--- src/rtl/seven_seg_pkg.sv ---
// Shared types and sizes for the seven-segment scan controller.
package seven_seg_pkg;
   localparam int DIGIT_W    = 4;
   localparam int SEL_W      = 3;
   localparam int MAX_DIGITS = 8;

   typedef logic [DIGIT_W-1:0] digit_t;
   typedef digit_t digit_buf_t [MAX_DIGITS];
endpackage

--- src/rtl/scan_prescaler.sv ---
// Free-running divide-by-DIV counter; tick is high during the terminal-count cycle.
module scan_prescaler #(
   parameter int DIV = 100000
) (
   input  logic clk,
   input  logic rst,
   output logic tick
);
   localparam int CW = (DIV > 1) ? $clog2(DIV) : 1;

   logic [CW-1:0] cnt;

   assign tick = (cnt == CW'(DIV - 1));

   always_ff @(posedge clk) begin
      if (rst)       cnt <= '0;
      else if (tick) cnt <= '0;
      else           cnt <= cnt + CW'(1);
   end
endmodule

--- src/rtl/seven_seg_scan_ctrl.sv ---
// Double-buffered 8-digit scan controller with frame-aligned commit.
// Optional SEVEN_SEG_SCAN_BLANK_EN adds per-digit blanking (blank_mask -> blank).
module seven_seg_scan_ctrl
   import seven_seg_pkg::*;
#(
   parameter int NUM_DIGITS  = 8,
   parameter int REFRESH_DIV = 100000
) (
   input  logic               clk,
   input  logic               rst,
   input  logic               wr_en,
   input  logic [SEL_W-1:0]   wr_addr,
   input  logic [DIGIT_W-1:0] wr_data,
   input  logic               commit_req,
`ifdef SEVEN_SEG_SCAN_BLANK_EN
   input  logic [MAX_DIGITS-1:0] blank_mask,
   output logic               blank,
`endif
   output logic               commit_ack,
   output logic               commit_pend,
   output logic [DIGIT_W-1:0] num,
   output logic [SEL_W-1:0]   s,
   output logic               scan_tick
);
   localparam logic [SEL_W-1:0] S_LAST = SEL_W'(NUM_DIGITS - 1);
   localparam logic [SEL_W:0]   N_DIG  = (SEL_W+1)'(NUM_DIGITS);

   digit_buf_t shadow, active;
   logic       pre_tick, frame_end;

   scan_prescaler #(.DIV(REFRESH_DIV)) u_pre (
      .clk  (clk),
      .rst  (rst),
      .tick (pre_tick)
   );

   assign frame_end = pre_tick && (s == S_LAST);

   always_ff @(posedge clk) begin
      if (rst) begin
         s           <= '0;
         scan_tick   <= 1'b0;
         commit_ack  <= 1'b0;
         commit_pend <= 1'b0;
         for (int i = 0; i < MAX_DIGITS; i++) begin
            shadow[i] <= '0;
            active[i] <= '0;
         end
      end else begin
         scan_tick  <= pre_tick;
         commit_ack <= frame_end & commit_pend;
         if (pre_tick) s <= frame_end ? '0 : s + SEL_W'(1);
         // A request landing on the serving edge is absorbed; one landing idle is kept for next frame.
         if (frame_end) begin
            commit_pend <= ~commit_pend & commit_req;
            if (commit_pend) active <= shadow;
         end else begin
            commit_pend <= commit_pend | commit_req;
         end
         if (wr_en && ({1'b0, wr_addr} < N_DIG)) shadow[wr_addr] <= wr_data;
      end
   end

   assign num = active[s];

`ifdef SEVEN_SEG_SCAN_BLANK_EN
   assign blank = blank_mask[s];
`endif
endmodule
--- config.mk ---
export PLATFORM = ihp-sg13g2
export DESIGN_NAME = seven_seg_scan_ctrl
export DESIGN_NICKNAME = d
export VERILOG_FILES = /design/src/rtl/seven_seg_pkg.sv /design/src/rtl/scan_prescaler.sv /design/src/rtl/seven_seg_scan_ctrl.sv
export SDC_FILE = /design/constraint.sdc
export NUM_CORES = 1
export LEC_CHECK = 0
export BUFFER_PORTS_ARGS = -buffer_cell sg13g2_buf_2
export CORE_MARGIN = 20
export CORE_UTILIZATION = 54
export DETAILED_ROUTE_END_ITERATION = 12
export HOLD_SLACK_MARGIN = 0.15
export PLACE_DENSITY = 0.88
export SLEW_MARGIN = 25
export SYNTH_ARGS = -nofsm -noshare
export SYNTH_HDL_FRONTEND = slang
export SYNTH_SLANG_ARGS = --single-unit
--- constraint.sdc ---
create_clock -name clk -period 1.07 [get_ports clk]
set_input_delay 0.1605 -clock clk [delete_from_list [all_inputs] [get_ports clk]]
set_output_delay 0.1605 -clock clk [all_outputs]
set_load 0.02 [all_outputs]
Word-level counts from Yosys, hierarchy flattened
Index checks and enable logic that the tools add are counted.
- flip-flop bits (word level): 87
- bits of input ports: 11
- output and inout bits: 10
- logic and storage cells: 46
- $add $sub $neg: 2
- $lt $le $gt $ge: 3
- equal/unequal tests: 2
- muxes and demuxes: 8
- bitwise logic cells: 6
- reductions and logical operators: 4
- operators by type and width (kind ; number):
    $bwmux 32 ; 1
    $add 17x1->17 const B ; 1
    $eq 17x17->1 const B ; 1
    $bmux 4 s3 ; 1
    $demux 4 s3 ; 1
    $mux 4 ; 3
    $ge 4x4->1 const B ; 2
    $not 3->4 ; 2
    $lt 4x1->1 const B ; 1
    $add 3x1->3 const B ; 1
    $eq 3x3->1 const B ; 1
    $mux 3 ; 1
    $and 1x1->1 ; 2
    $logic_and 1x1->1 ; 2
    $reduce_and 2->1 ; 1
    $reduce_or 2->1 ; 1
    $mux 1 ; 1
    $not 1->1 ; 1
    $or 1x1->1 ; 1

Depth between registers and ports, before layout
Gate-level depths: netlist of the first run.
- depth in word-level cells: 6
- gate-level depth with buffers: 7

Hierarchy
A second synthesis of the first run with hierarchy kept.
- cell total of the unflattened synthesis: 409
- area, all modules: 7718.5 um2
- modules (own cells, without submodules) (module ; times used ; cells each ; area each (um2) ; seq. area each (um2)):
    seven_seg_scan_ctrl ; 1 ; 323 ; 6176.2 ; 3429.2
    scan_prescaler ; 1 ; 86 ; 1542.2 ; 832.8

Least setup slack after synthesis of the first run
OpenSTA, ideal clock, no wires.
- path type: flip-flop to flip-flop
- from: register s[2]
- to: register active[25] in the netlist's numbering
- setup time: 0.127 ns
- arrival: 0.962 ns
- data required time: 0.943 ns
- setup slack: -0.019 ns
- stages on the path, launching flop included: 8
- path buffers: 3
- period minus slack after synthesis: 1.089 ns
- cells stage by stage: dfrbpq_1 buf_2 and4_1 nor2b_1 buf_2 buf_2 nand4_1 o21ai_1
- cells in the longest elaborated chain, start to end: 3
- ends and longest elaborated chain (item ; RTL line ; RTL):
    from (decl) ; seven_seg_scan_ctrl.sv:22 ; output logic [SEL_W-1:0] s,
    from (signal assigned) ; seven_seg_scan_ctrl.sv:52 ; if (pre_tick) s <= frame_end ? '0 : s + SEL_W'(1);
    $eq 3x3->1 ; seven_seg_scan_ctrl.sv:37 ; assign frame_end = pre_tick && (s == S_LAST);
    $logic_and 1x1->1 ; seven_seg_scan_ctrl.sv:37 ;
    $reduce_and 2->1 (no line) ; -- ;
    to (signal assigned) ; seven_seg_scan_ctrl.sv:56 ; if (commit_pend) active <= shadow;
    to (decl) ; seven_seg_scan_ctrl.sv:28 ; digit_buf_t shadow, active;
No other way between the ends.
A chain may end at the register's enable or synchronous reset.

Worst setup path in the final report of the first run
- from: register s[0]
- to: output port num[3]
- cells in the longest elaborated chain, start to end: 4
- ends and longest elaborated chain (item ; RTL line ; RTL):
    $not 3->4 (not written as such) ; seven_seg_scan_ctrl.sv:64 ; assign num = active[s];
    $bmux 4 s3 ; seven_seg_scan_ctrl.sv:64 ;
    $mux 4 (not written as such) (2 in series) ; seven_seg_scan_ctrl.sv:64 ;
    to (decl) ; seven_seg_scan_ctrl.sv:21 ; output logic [DIGIT_W-1:0] num,
No other way between the ends. The select of a mux whose other input is x is not followed.

==> results of run 1 <==
[state kept, by name, indices dropped and copies added (netlist names)]
name,flops
commit_pend,1
s,3
u_pre.cnt,17
commit_ack,1
shadow,32
scan_tick,1
active,32
[kinds of logic after synthesis]
logic type,count (synthesis),synth area share [%]
other cells,1,0.0930
compound gates,69,8.09
simple gates,186,21.8
buf+inv,36,5.02
mux,23,7.39
flops,87,54.6
xor+xnor,16,2.98
[path summary, 6_finish.rpt]
path                 from  cells after the start    endpoint
max                  s[0]                      5      num[3]
min                 wr_en                      4  shadow[19]
max reg2reg  u_pre.cnt[3]                      6   active[0]
min reg2reg    shadow[14]                      2  active[14]
[metrics by stage]
step / setup TNS (ns) / total power, mW
finish: -8.53 / 6.77
global placement: -0.420 / 4.70
CTS: -3.72 / 6.69
floorplan: 0 / 4.63
detailed placement: -1.53 / 4.70
global route: -10.59 / 6.91
[report_power, final]
group / internal [mW] / switching [mW]
Sequential: 4.44 / 0.0158
Combinational: 0.105 / 0.164
Clock: 1.15 / 0.898
Total: 5.70 / 1.08
[area by class of cell]
cell class              instances  area [µm²]
multi-input cells             294        3290
inverters                       4        21.8
fillers                       515        3500
tie cells                      87         631
clock inverters                 9        49.0
repair buffers                136        1900
clock buffers                  17         392
flip-flops and latches         87        4270
[cell usage after synthesis]
cell type	n
and2_1	1
and4_1	2
and3_1	2
buf_1	13
inv_1	4
nor3_1	5
nand2_1	34
and4_2	1
mux4_1	8
buf_4	3
a21o_2	1
nor2b_2	1
buf_8	6
tiehi	1
dfrbpq_1	87
xor2_1	5
nand4_1	39
nand2b_1	40
nor2b_1	14
nor4_1	5
or2_1	2
nand3b_1	1
a21oi_1	24
xnor2_1	11
o21ai_1	44
nand2_2	1
nor2_1	28
mux2_1	15
nor4_2	1
nand3_1	9
buf_2	10
[critical path, cell delays in order, from the launching register on]
cell,delay [ns]
dfrbpq_2,0.20
buf_8,0.08
buf_8,0.07
mux4_1,0.22
mux2_1,0.13
buf_2,0.10
[per-layer routing]
metal / vias to the layer above / part of all wire, %
Metal1: 1892 / -
Metal2: 1972 / 51
Metal3: 392 / 34
Metal4: 25 / 14
Metal5: - / 0.77
[repair_timing]
item / 4_1_cts / 5_1_grt
hold endpoints to repair: 31 / 0
endpoints found under the setup margin: 56 / 57
pin swaps: 64 / 19
hold buffers: 5 / 0
resized for setup: 63 / 29
setup buffers: 21 / 7
==> run summary, run 1 <==
Number of port buffers: 20
Placed cell areas: 9060 µm²
Final setup vio count: 56
Routed Antenna Nets: 0
Synthesized area: 7800 µm²
Critical Path Fanout Max: 3
Residual DRC: 0
Max Cap Viol: 0
Root buf cell: buf_4
Register area share after synthesis: 54.6%
Top cells by area, synth: dfrbpq_1 (55%), nand4_1 (5.4%), o21ai_1 (5.1%)
FF-to-FF setup slack: -0.22 ns
PwrDens: 642 nW/µm²
Routed wire length: 20100 µm
Leading area contributor after synthesis: dfrbpq_1
Yosys Warn Count: 1
Final hold vios: 0
Metal2 Wirelength: 10100 µm
Dpl cells: 576
Finished layout cell area: 10600 µm²
Die height: 160 µm
Metal3 wire len: 6900 µm
Metal4 Usage GRT: 1.43%
Final period util: 122%
DR iter-0 viols: 378
Worst slew margin: 91.4%
Final core occ: 75.1%
CP endpoint kind: output port
Dpl hpwl: 11000 µm
Most frequent cells in the layout: tiehi (87), dfrbpq_1 (84), buf_1 (64)
First-pass GRT wire length: 27700 µm
CTS buffer count: 17
Die Span X: 160 µm
Worst min path class: in2reg
WL/cell: 31.6 µm
Cell count after synthesis: 418
Crit path required time: 0.91 ns
GRT Metal2 Usage: 27.2%
Clock Sinks: 87
CTS tree: built
Remaining Overflow, GRT: 0
Max-fanout violation count: 1
Grt Metal3 use: 11.9%
Top cell type's share of synthesized area: 54.6%
Crit path DAT: 1.15 ns
Place WS: -0.0673 ns
N_diodes: 0
Vias in the first global route: 3907
Core Box Area: 14100 µm²
Synth cell types: 31
Critical path launch point type: register
Clock-pin slew on the worst setup and hold paths: 0.04 ns
Well Taps: 0
Pre-Repair DR Iteration Count: 5
Syn Area/Cell: 18.7 µm²
Leak Pwr: 317 nW
Failing checks: fanout limit, setup timing
Largest net degree at the start of global routing: 17
Worst-Margin Slew: 0.215 ns
Fin Hold WS: 0.183 ns
Die ar.: 25700 µm²
Detailed-route via count: 4281
Layout cell share with drive strength beyond 1: 19.1%
Metal4 wire length: 2870 µm
Vias per inst: 6.75
Routability cong.: 0.469
Setup Skew: 0.00570 ns
Initial antenna violation count: 0
Worst skew pair latency: 0.34 ns
Initial Util: 55.5%
Most used routing layer in global routing: Metal2
CP Class: reg2out
Area growth from synthesis to final layout: 35.3%
Top-Level Pins: 21
Peak supply drop: 5.80 mV
FP Rows: 31
Nets: 638
Period minus WS final: 1.31 ns
Tot GR Track Use: 9.60%
Commonest non-fill, non-tap cell in the layout: tiehi
H-tree depth: 4
Number of synthesized register bits: 87
Final std cells w/o fill: 634
Unrepaired setup endpoints after global routing: yes
Setup WS post-layout: -0.236 ns
Max Root-Sink Buffers: 2
Outcome: complete, but fails checks
Maximum clock frequency: 766 MHz
Slew Limit Fails: 0
Power figures use the tool's default switching activity.
==> run 2: changes to the inputs <==
Settings changed: ABC_AREA set to 1, PLACE_DENSITY 0.88 to 0.89.
==> run 2 against run 1 <==
- flip-flop and latch count unchanged
- highest routed layer unchanged
- setup slack worse by 0.22 ns
- critical path type is now reg2reg
- critical path depth increased by 5
- non-clock buffer count down 14
- core utilization grew 2.1 points
- the run still ends with fanout limit, setup timing unresolved
- largest cell class unchanged
==> run summary, run 2 <==
Outcome: complete, but fails checks
Failing checks: fanout limit, setup timing
Synth cell types: 23 (-26%)
Pre-Repair DR Iteration Count: 5 (unchanged)
CTS tree: built
Largest net degree at the start of global routing: 17 (unchanged)
Hold_sp: wr_addr[2]
PwrDens: 717 nW/µm² (+12%)
Clock Sinks: 87 (unchanged)
Top_reg_cell synth: dfrbpq_1
Leak Pwr: 263 nW (-17%)
Unrepaired setup endpoints after global routing: yes
Placed cell areas: 8260 µm² (-8.8%)
Hold depth: 4 (unchanged)
Total power: 6.87 mW (+1.4%)
Fin Hold WS: 0.217 ns (+0.0337 ns)
R2R depth: 10 (+4)
Number of port buffers: 20 (unchanged)
Slew Limit Fails: 0 (unchanged)
CP max stage delay: 0.20 ns (-0.02 ns)
Remaining Overflow, GRT: 0 (unchanged)
Critical path launch point type: register
Routed Antenna Nets: 0 (unchanged)
Crit path from: u_pre.cnt[1]
Setup Skew: 0.00475 ns (-0.000950 ns)
WL/cell: 28.9 µm (-8.7%)
Layout cell share with drive strength beyond 1: 24.2% (+5.1 points)
Top cell type's share of synthesized area: 60.9% (+6.3 points)
Yosys Warn Count: 1 (unchanged)
Slowest-stage cell, CP: dfrbpq_2
Nets: 632 (-0.94%)
First-pass GRT wire length: 24500 µm (-12%)
CTS buffer count: 17 (unchanged)
CP Class: reg2reg
N_diodes: 0 (unchanged)
Core Box Area: 12400 µm² (-12%)
Residual DRC: 0 (unchanged)
Vias per inst: 6.27 (-7.2%)
Die height: 154 µm (-4.0%)
Vias in the first global route: 3579 (-8.4%)
Dpl hpwl: 9480 µm (-14%)
Largest registers: active: 32 flops, shadow: 32 flops, u_pre.cnt: 17 flops
Most frequent cells in the layout: tiehi (87), dfrbpq_1 (83), o21ai_1 (73)
RR Startpoint: u_pre.cnt[1]
H-tree depth: 4 (unchanged)
Register area share after synthesis: 60.9% (+6.3 points)
Worst slew margin: 90.3% (-1.1 points)
Syn Area/Cell: 16.8 µm² (-10%)
Synthesized area: 7000 µm² (-10%)
Cell count after synthesis: 418 (unchanged)
Hold EP: shadow[14]
Max-fanout violation count: 1 (unchanged)
Die ar.: 23700 µm² (-7.8%)
Worst min path class: in2reg
Crit path top cell by count: nor3_2
Final hold vios: 0 (unchanged)
Critical Path Fanout Max: 3 (unchanged)
Worst-Margin Slew: 0.242 ns (+0.0269 ns)
Finished layout cell area: 9580 µm² (-9.2%)
Crit-path cells: nand2_2 -> nor3_2 -> nand4_1 -> nor3_2 -> nand4_1 -> buf_2 -> nor3_2 -> nand3_1 -> nand2b_2 -> nor2b_2
TNS Setup: -17.48 ns (-8.95 ns)
Area growth from synthesis to final layout: 36.9%
Tot GR Track Use: 9.24% (-0.36 points)
Critical path buffers and inverters: 1 (-2)
FP Rows: 29 (-6.5%)
Setup WS post-layout: -0.453 ns (-0.217 ns)
Place WS: -0.268 ns (-0.201 ns)
Routed wire length: 18100 µm (-9.6%)
Detailed-route via count: 3935 (-8.1%)
Max Cap Viol: 0 (unchanged)
Final setup vio count: 58 (+3.6%)
Die Span X: 154 µm (-4.0%)
Crit path DAT: 1.74 ns (+0.59 ns)
Initial antenna violation count: 0 (unchanged)
Root buf cell: buf_4
Final std cells w/o fill: 628 (-0.95%)
Commonest non-fill, non-tap cell in the layout: tiehi
Fill count: 414 (-20%)
CP endpoint kind: register
Initial Util: 56.4% (+0.89 points)
Maximum clock frequency: 657 MHz (-14%)
Number of synthesized register bits: 87 (unchanged)
Top cells by area, synth: dfrbpq_1 (61%), o21ai_1 (9.5%), inv_1 (4.8%)
FF-to-FF setup slack: -0.45 ns (-0.23 ns)
R2r endpoint: u_pre.cnt[16]
Cell with the most instances after synthesis: dfrbpq_1
Peak supply drop: 9.78 mV (+69%)
Routability cong.: 0.479 (+2.3%)
Crit path required time: 1.29 ns (+0.38 ns)
Period minus WS final: 1.52 ns (+0.217 ns)
Well Taps: 0 (unchanged)
Final core occ: 77.2% (+2.1 points)
Leading area contributor after synthesis: dfrbpq_1
Final period util: 142% (+20 points)
Top-Level Pins: 21 (unchanged)
Clock-pin slew on the worst setup and hold paths: 0.04 ns (about the same)
DR iter-0 viols: 405 (+7.1%)
Critical path's top delay family: simple AND/OR/NAND/NOR gates
Max Root-Sink Buffers: 2 (unchanged)
Commonest cells in the synthesized netlist: dfrbpq_1 (87), o21ai_1 (73), inv_1 (62)
Worst skew pair latency: 0.34 ns (about the same)
Dpl cells: 573 (-0.52%)
-- run 2: changes by cell type after synthesis, moves of 12 or more --
cell	change
nor3_1	+13
nand4_1	-34
o21ai_1	+29
a21oi_1	+12
inv_1	+58
nand2b_1	-40
-- run 2: worst max-delay path by stage --
stage                     to  cells after the start
4_1_cts               num[1]                      6
3_5_place_dp   u_pre.cnt[15]                      8
2_1_floorplan  u_pre.cnt[16]                      9
6_report       u_pre.cnt[16]                     10
3_3_place_gp      active[29]                      8
5_1_grt        u_pre.cnt[16]                     11
-- run 2: cell families (layout without fill, tap and decap cells) --
family	after synthesis	after routing	share of synthesized area, %
other cells	1	87	0.104
mux	4	4	1.04
compound gates	118	118	15.9
simple gates	121	121	14.6
xor+xnor	1	1	0.207
flops	87	87	60.9
buf+inv	86	210	7.31
-- run 2: metal layers --
layer	part of all wire [%]	wire length, µm	track usage [%]
Metal2	52	9410	26.6
Metal3	36	6460	11.5
Metal4	12	2250	0.910
Metal5	0.088	16	0
-- run 2: report_power, final --
group          total, mW  switching (mW)  internal, mW
clock network       2.05           0.898          1.15
registers           4.48          0.0185          4.46
logic              0.333           0.211         0.122
total               6.87            1.13          5.74
-- run 2: timing repair --
item / CTS / global route
pin swaps: 5 / 18
hold endpoints to repair: 38 / 0
setup endpoints to repair: 55 / 58
hold buffers: 6 / 0
gates resized for setup: 52 / 58
setup buffers: 20 / 14
-- run 2: worst register-to-register path: stages, from the launching register on --
cell and delay, ns:
dfrbpq_2 0.20, nand2_2 0.07, nor3_2 0.13, nand4_1 0.19, nor3_2 0.16, nand4_1 0.12, buf_2 0.12, nor3_2 0.10
nand3_1 0.17, nand2b_2 0.06, nor2b_2 0.10
-- run 2: cell type report --
cell class	count	area [µm²]	share of cell area, %
clock buffers	17	392	4.09
clock inverters	9	49.0	0.511
inverters	62	365	3.81
multi-input cells	244	2520	26.3
flip-flops and latches	87	4270	44.5
tie cells	87	631	6.59
repair buffers	122	1350	14.1
==> run 3: changes to the inputs <==
Settings changed: CORE_ASPECT_RATIO set to 1.2.
==> run 3 against run 2 <==
- the run still ends with fanout limit, setup timing unresolved
- global-route usage is 0.38 points lower
- setup slack better by 0.068 ns
- sequential share of layout area is 0.086 points lower
==> run summary, run 3 (synthesis results as in run 2) <==
Setup Skew: 0.00681 ns (+0.00206 ns)
CP Class: reg2reg
Initial Util: 55.8% (-0.55 points)
Critical path launch point type: register
Commonest non-fill, non-tap cell in the layout: tiehi
Worst slew margin: 91.1% (+0.74 points)
Vias in the first global route: 3451 (-3.6%)
Die ar.: 23700 µm² (+0.16%)
Max-fanout violation count: 1 (unchanged)
Place WS: -0.407 ns (-0.139 ns)
Clock-pin slew on the worst setup and hold paths: 0.04 ns (about the same)
Critical Path Fanout Max: 3 (unchanged)
RR Startpoint: u_pre.cnt[2]
Hold_sp: wr_addr[2]
DR iter-0 viols: 290 (-28%)
TNS Setup: -13.73 ns (+3.75 ns)
Largest net degree at the start of global routing: 17 (unchanged)
Worst skew pair latency: 0.34 ns (about the same)
CP endpoint kind: register
Dpl cells: 579 (+1.0%)
Die height: 165 µm (+7.1%)
Setup WS post-layout: -0.385 ns (+0.0682 ns)
First-pass GRT wire length: 22800 µm (-6.9%)
Most frequent cells in the layout: tiehi (87), dfrbpq_1 (80), buf_1 (79)
Final setup vio count: 52 (-10%)
Final std cells w/o fill: 643 (+2.4%)
Unrepaired setup endpoints after global routing: yes
Number of port buffers: 20 (unchanged)
Die Span X: 144 µm (-6.4%)
Metal2 Wirelength: 8720 µm (-7.3%)
Metal4 wire length: 1380 µm (-38%)
Final period util: 136% (-6.4 points)
Core Box Area: 12500 µm² (+0.99%)
Worst min path class: in2reg
H-tree depth: 4 (unchanged)
Residual DRC: 0 (unchanged)
Leak Pwr: 261 nW (-0.77%)
Tot GR Track Use: 8.86% (-0.38 points)
Pre-Repair DR Iteration Count: 4 (-1)
Largest registers: active: 32 flops, shadow: 32 flops, u_pre.cnt: 17 flops
Routed wire length: 15100 µm (-17%)
Metal3 wire len: 4990 µm (-23%)
WL/cell: 23.5 µm (-19%)
Period minus WS final: 1.45 ns (-0.0682 ns)
Routability cong.: 0.496 (+3.5%)
Dpl hpwl: 9980 µm (+5.3%)
Top-Level Pins: 21 (unchanged)
Nets: 641 (+1.4%)
Crit path DAT: 1.68 ns (-0.06 ns)
Routed Antenna Nets: 0 (unchanged)
Crit path required time: 1.29 ns (about the same)
Layout cell share with drive strength beyond 1: 21.6% (-2.6 points)
Failing checks: fanout limit, setup timing
Remaining Overflow, GRT: 0 (unchanged)
Slew Limit Fails: 0 (unchanged)
Final core occ: 76.7% (-0.51 points)
N_diodes: 0 (unchanged)
PwrDens: 716 nW/µm² (-0.10%)
Initial antenna violation count: 0 (unchanged)
Area growth from synthesis to final layout: 37.3%
Clock Sinks: 87 (unchanged)
Vias per inst: 5.59 (-11%)
Crit path from: u_pre.cnt[2]
Well Taps: 0 (unchanged)
Max Cap Viol: 0 (unchanged)
Outcome: complete, but fails checks
Maximum clock frequency: 687 MHz (+4.7%)
CTS buffer count: 17 (unchanged)
Peak supply drop: 6.10 mV (-38%)
FP Rows: 32 (+10%)
Fill count: 453 (+9.4%)
Root buf cell: buf_4
Worst-Margin Slew: 0.224 ns (-0.0187 ns)
Final hold vios: 0 (unchanged)
Max Root-Sink Buffers: 2 (unchanged)
Detailed-route via count: 3595 (-8.6%)
CTS tree: built
## run 3: metrics by stage
step | hold WS, ns | area (µm²) | total power [mW]
6_report | 0.234 | 9610 | 6.88
5_1_grt | 0.234 | 9610 | 7.07
4_1_cts | 0.209 | 9410 | 6.85
3_5_place_dp | 0.284 | 8330 | 4.75
3_3_place_gp | 0.278 | 8330 | 4.74
2_1_floorplan | 0.219 | 7710 | 4.68
## run 3: where the power goes
group	internal (mW)	switching (mW)
sequential	4.46	0.0159
clock	1.22	0.877
combinational	0.119	0.189
total	5.80	1.08
## run 3: cell type report
| class | instances | area (µm²) | area share (%) |
|---|---|---|---|
| flip-flops and latches | 87 | 4270 | 44.5 |
| tie cells | 87 | 631 | 6.57 |
| multi-input cells | 244 | 2430 | 25.3 |
| inverters | 62 | 376 | 3.91 |
| repair buffers | 131 | 1420 | 14.8 |
| clock inverters | 9 | 49.0 | 0.510 |
| clock buffers | 23 | 435 | 4.53 |
## run 3: final timing paths
| kind | to | slack, ns | cells after the start |
|---|---|---|---|
| setup / recovery | u_pre.cnt[16] | -0.38 | 10 |
| hold / removal | shadow[12] | 0.23 | 4 |
| hold reg to reg | active[27] | 0.30 | 2 |
| setup reg to reg | u_pre.cnt[16] | -0.38 | 10 |
## run 3: repair_timing
item	4_1_cts	5_1_grt
gates resized for setup	43	55
setup endpoints to repair	56	58
hold buffers	6	0
pin swaps	18	22
setup buffers	41	5
endpoints found under the hold margin	39	0
## run 3: routing by layer
| layer | part of all wire [%] | vias up | GRT usage (%) |
|---|---|---|---|
| Metal4 | 9.2 | 0 | 0.670 |
| Metal5 | 0 | - | 0 |
| Metal2 | 58 | 1608 | 26.6 |
| Metal1 | - | 1801 | - |
| Metal3 | 33 | 186 | 10.1 |
## run 3: worst max-delay path: stages, from the launching register on
cell and delay (ns):
dfrbpq_1 0.20, inv_2 0.04, nor3_2 0.10, nand4_1 0.19, nor3_2 0.13, nand4_1 0.13
buf_4 0.12, nor3_2 0.11, nand3_1 0.17, nand2b_2 0.06, nor2b_2 0.10
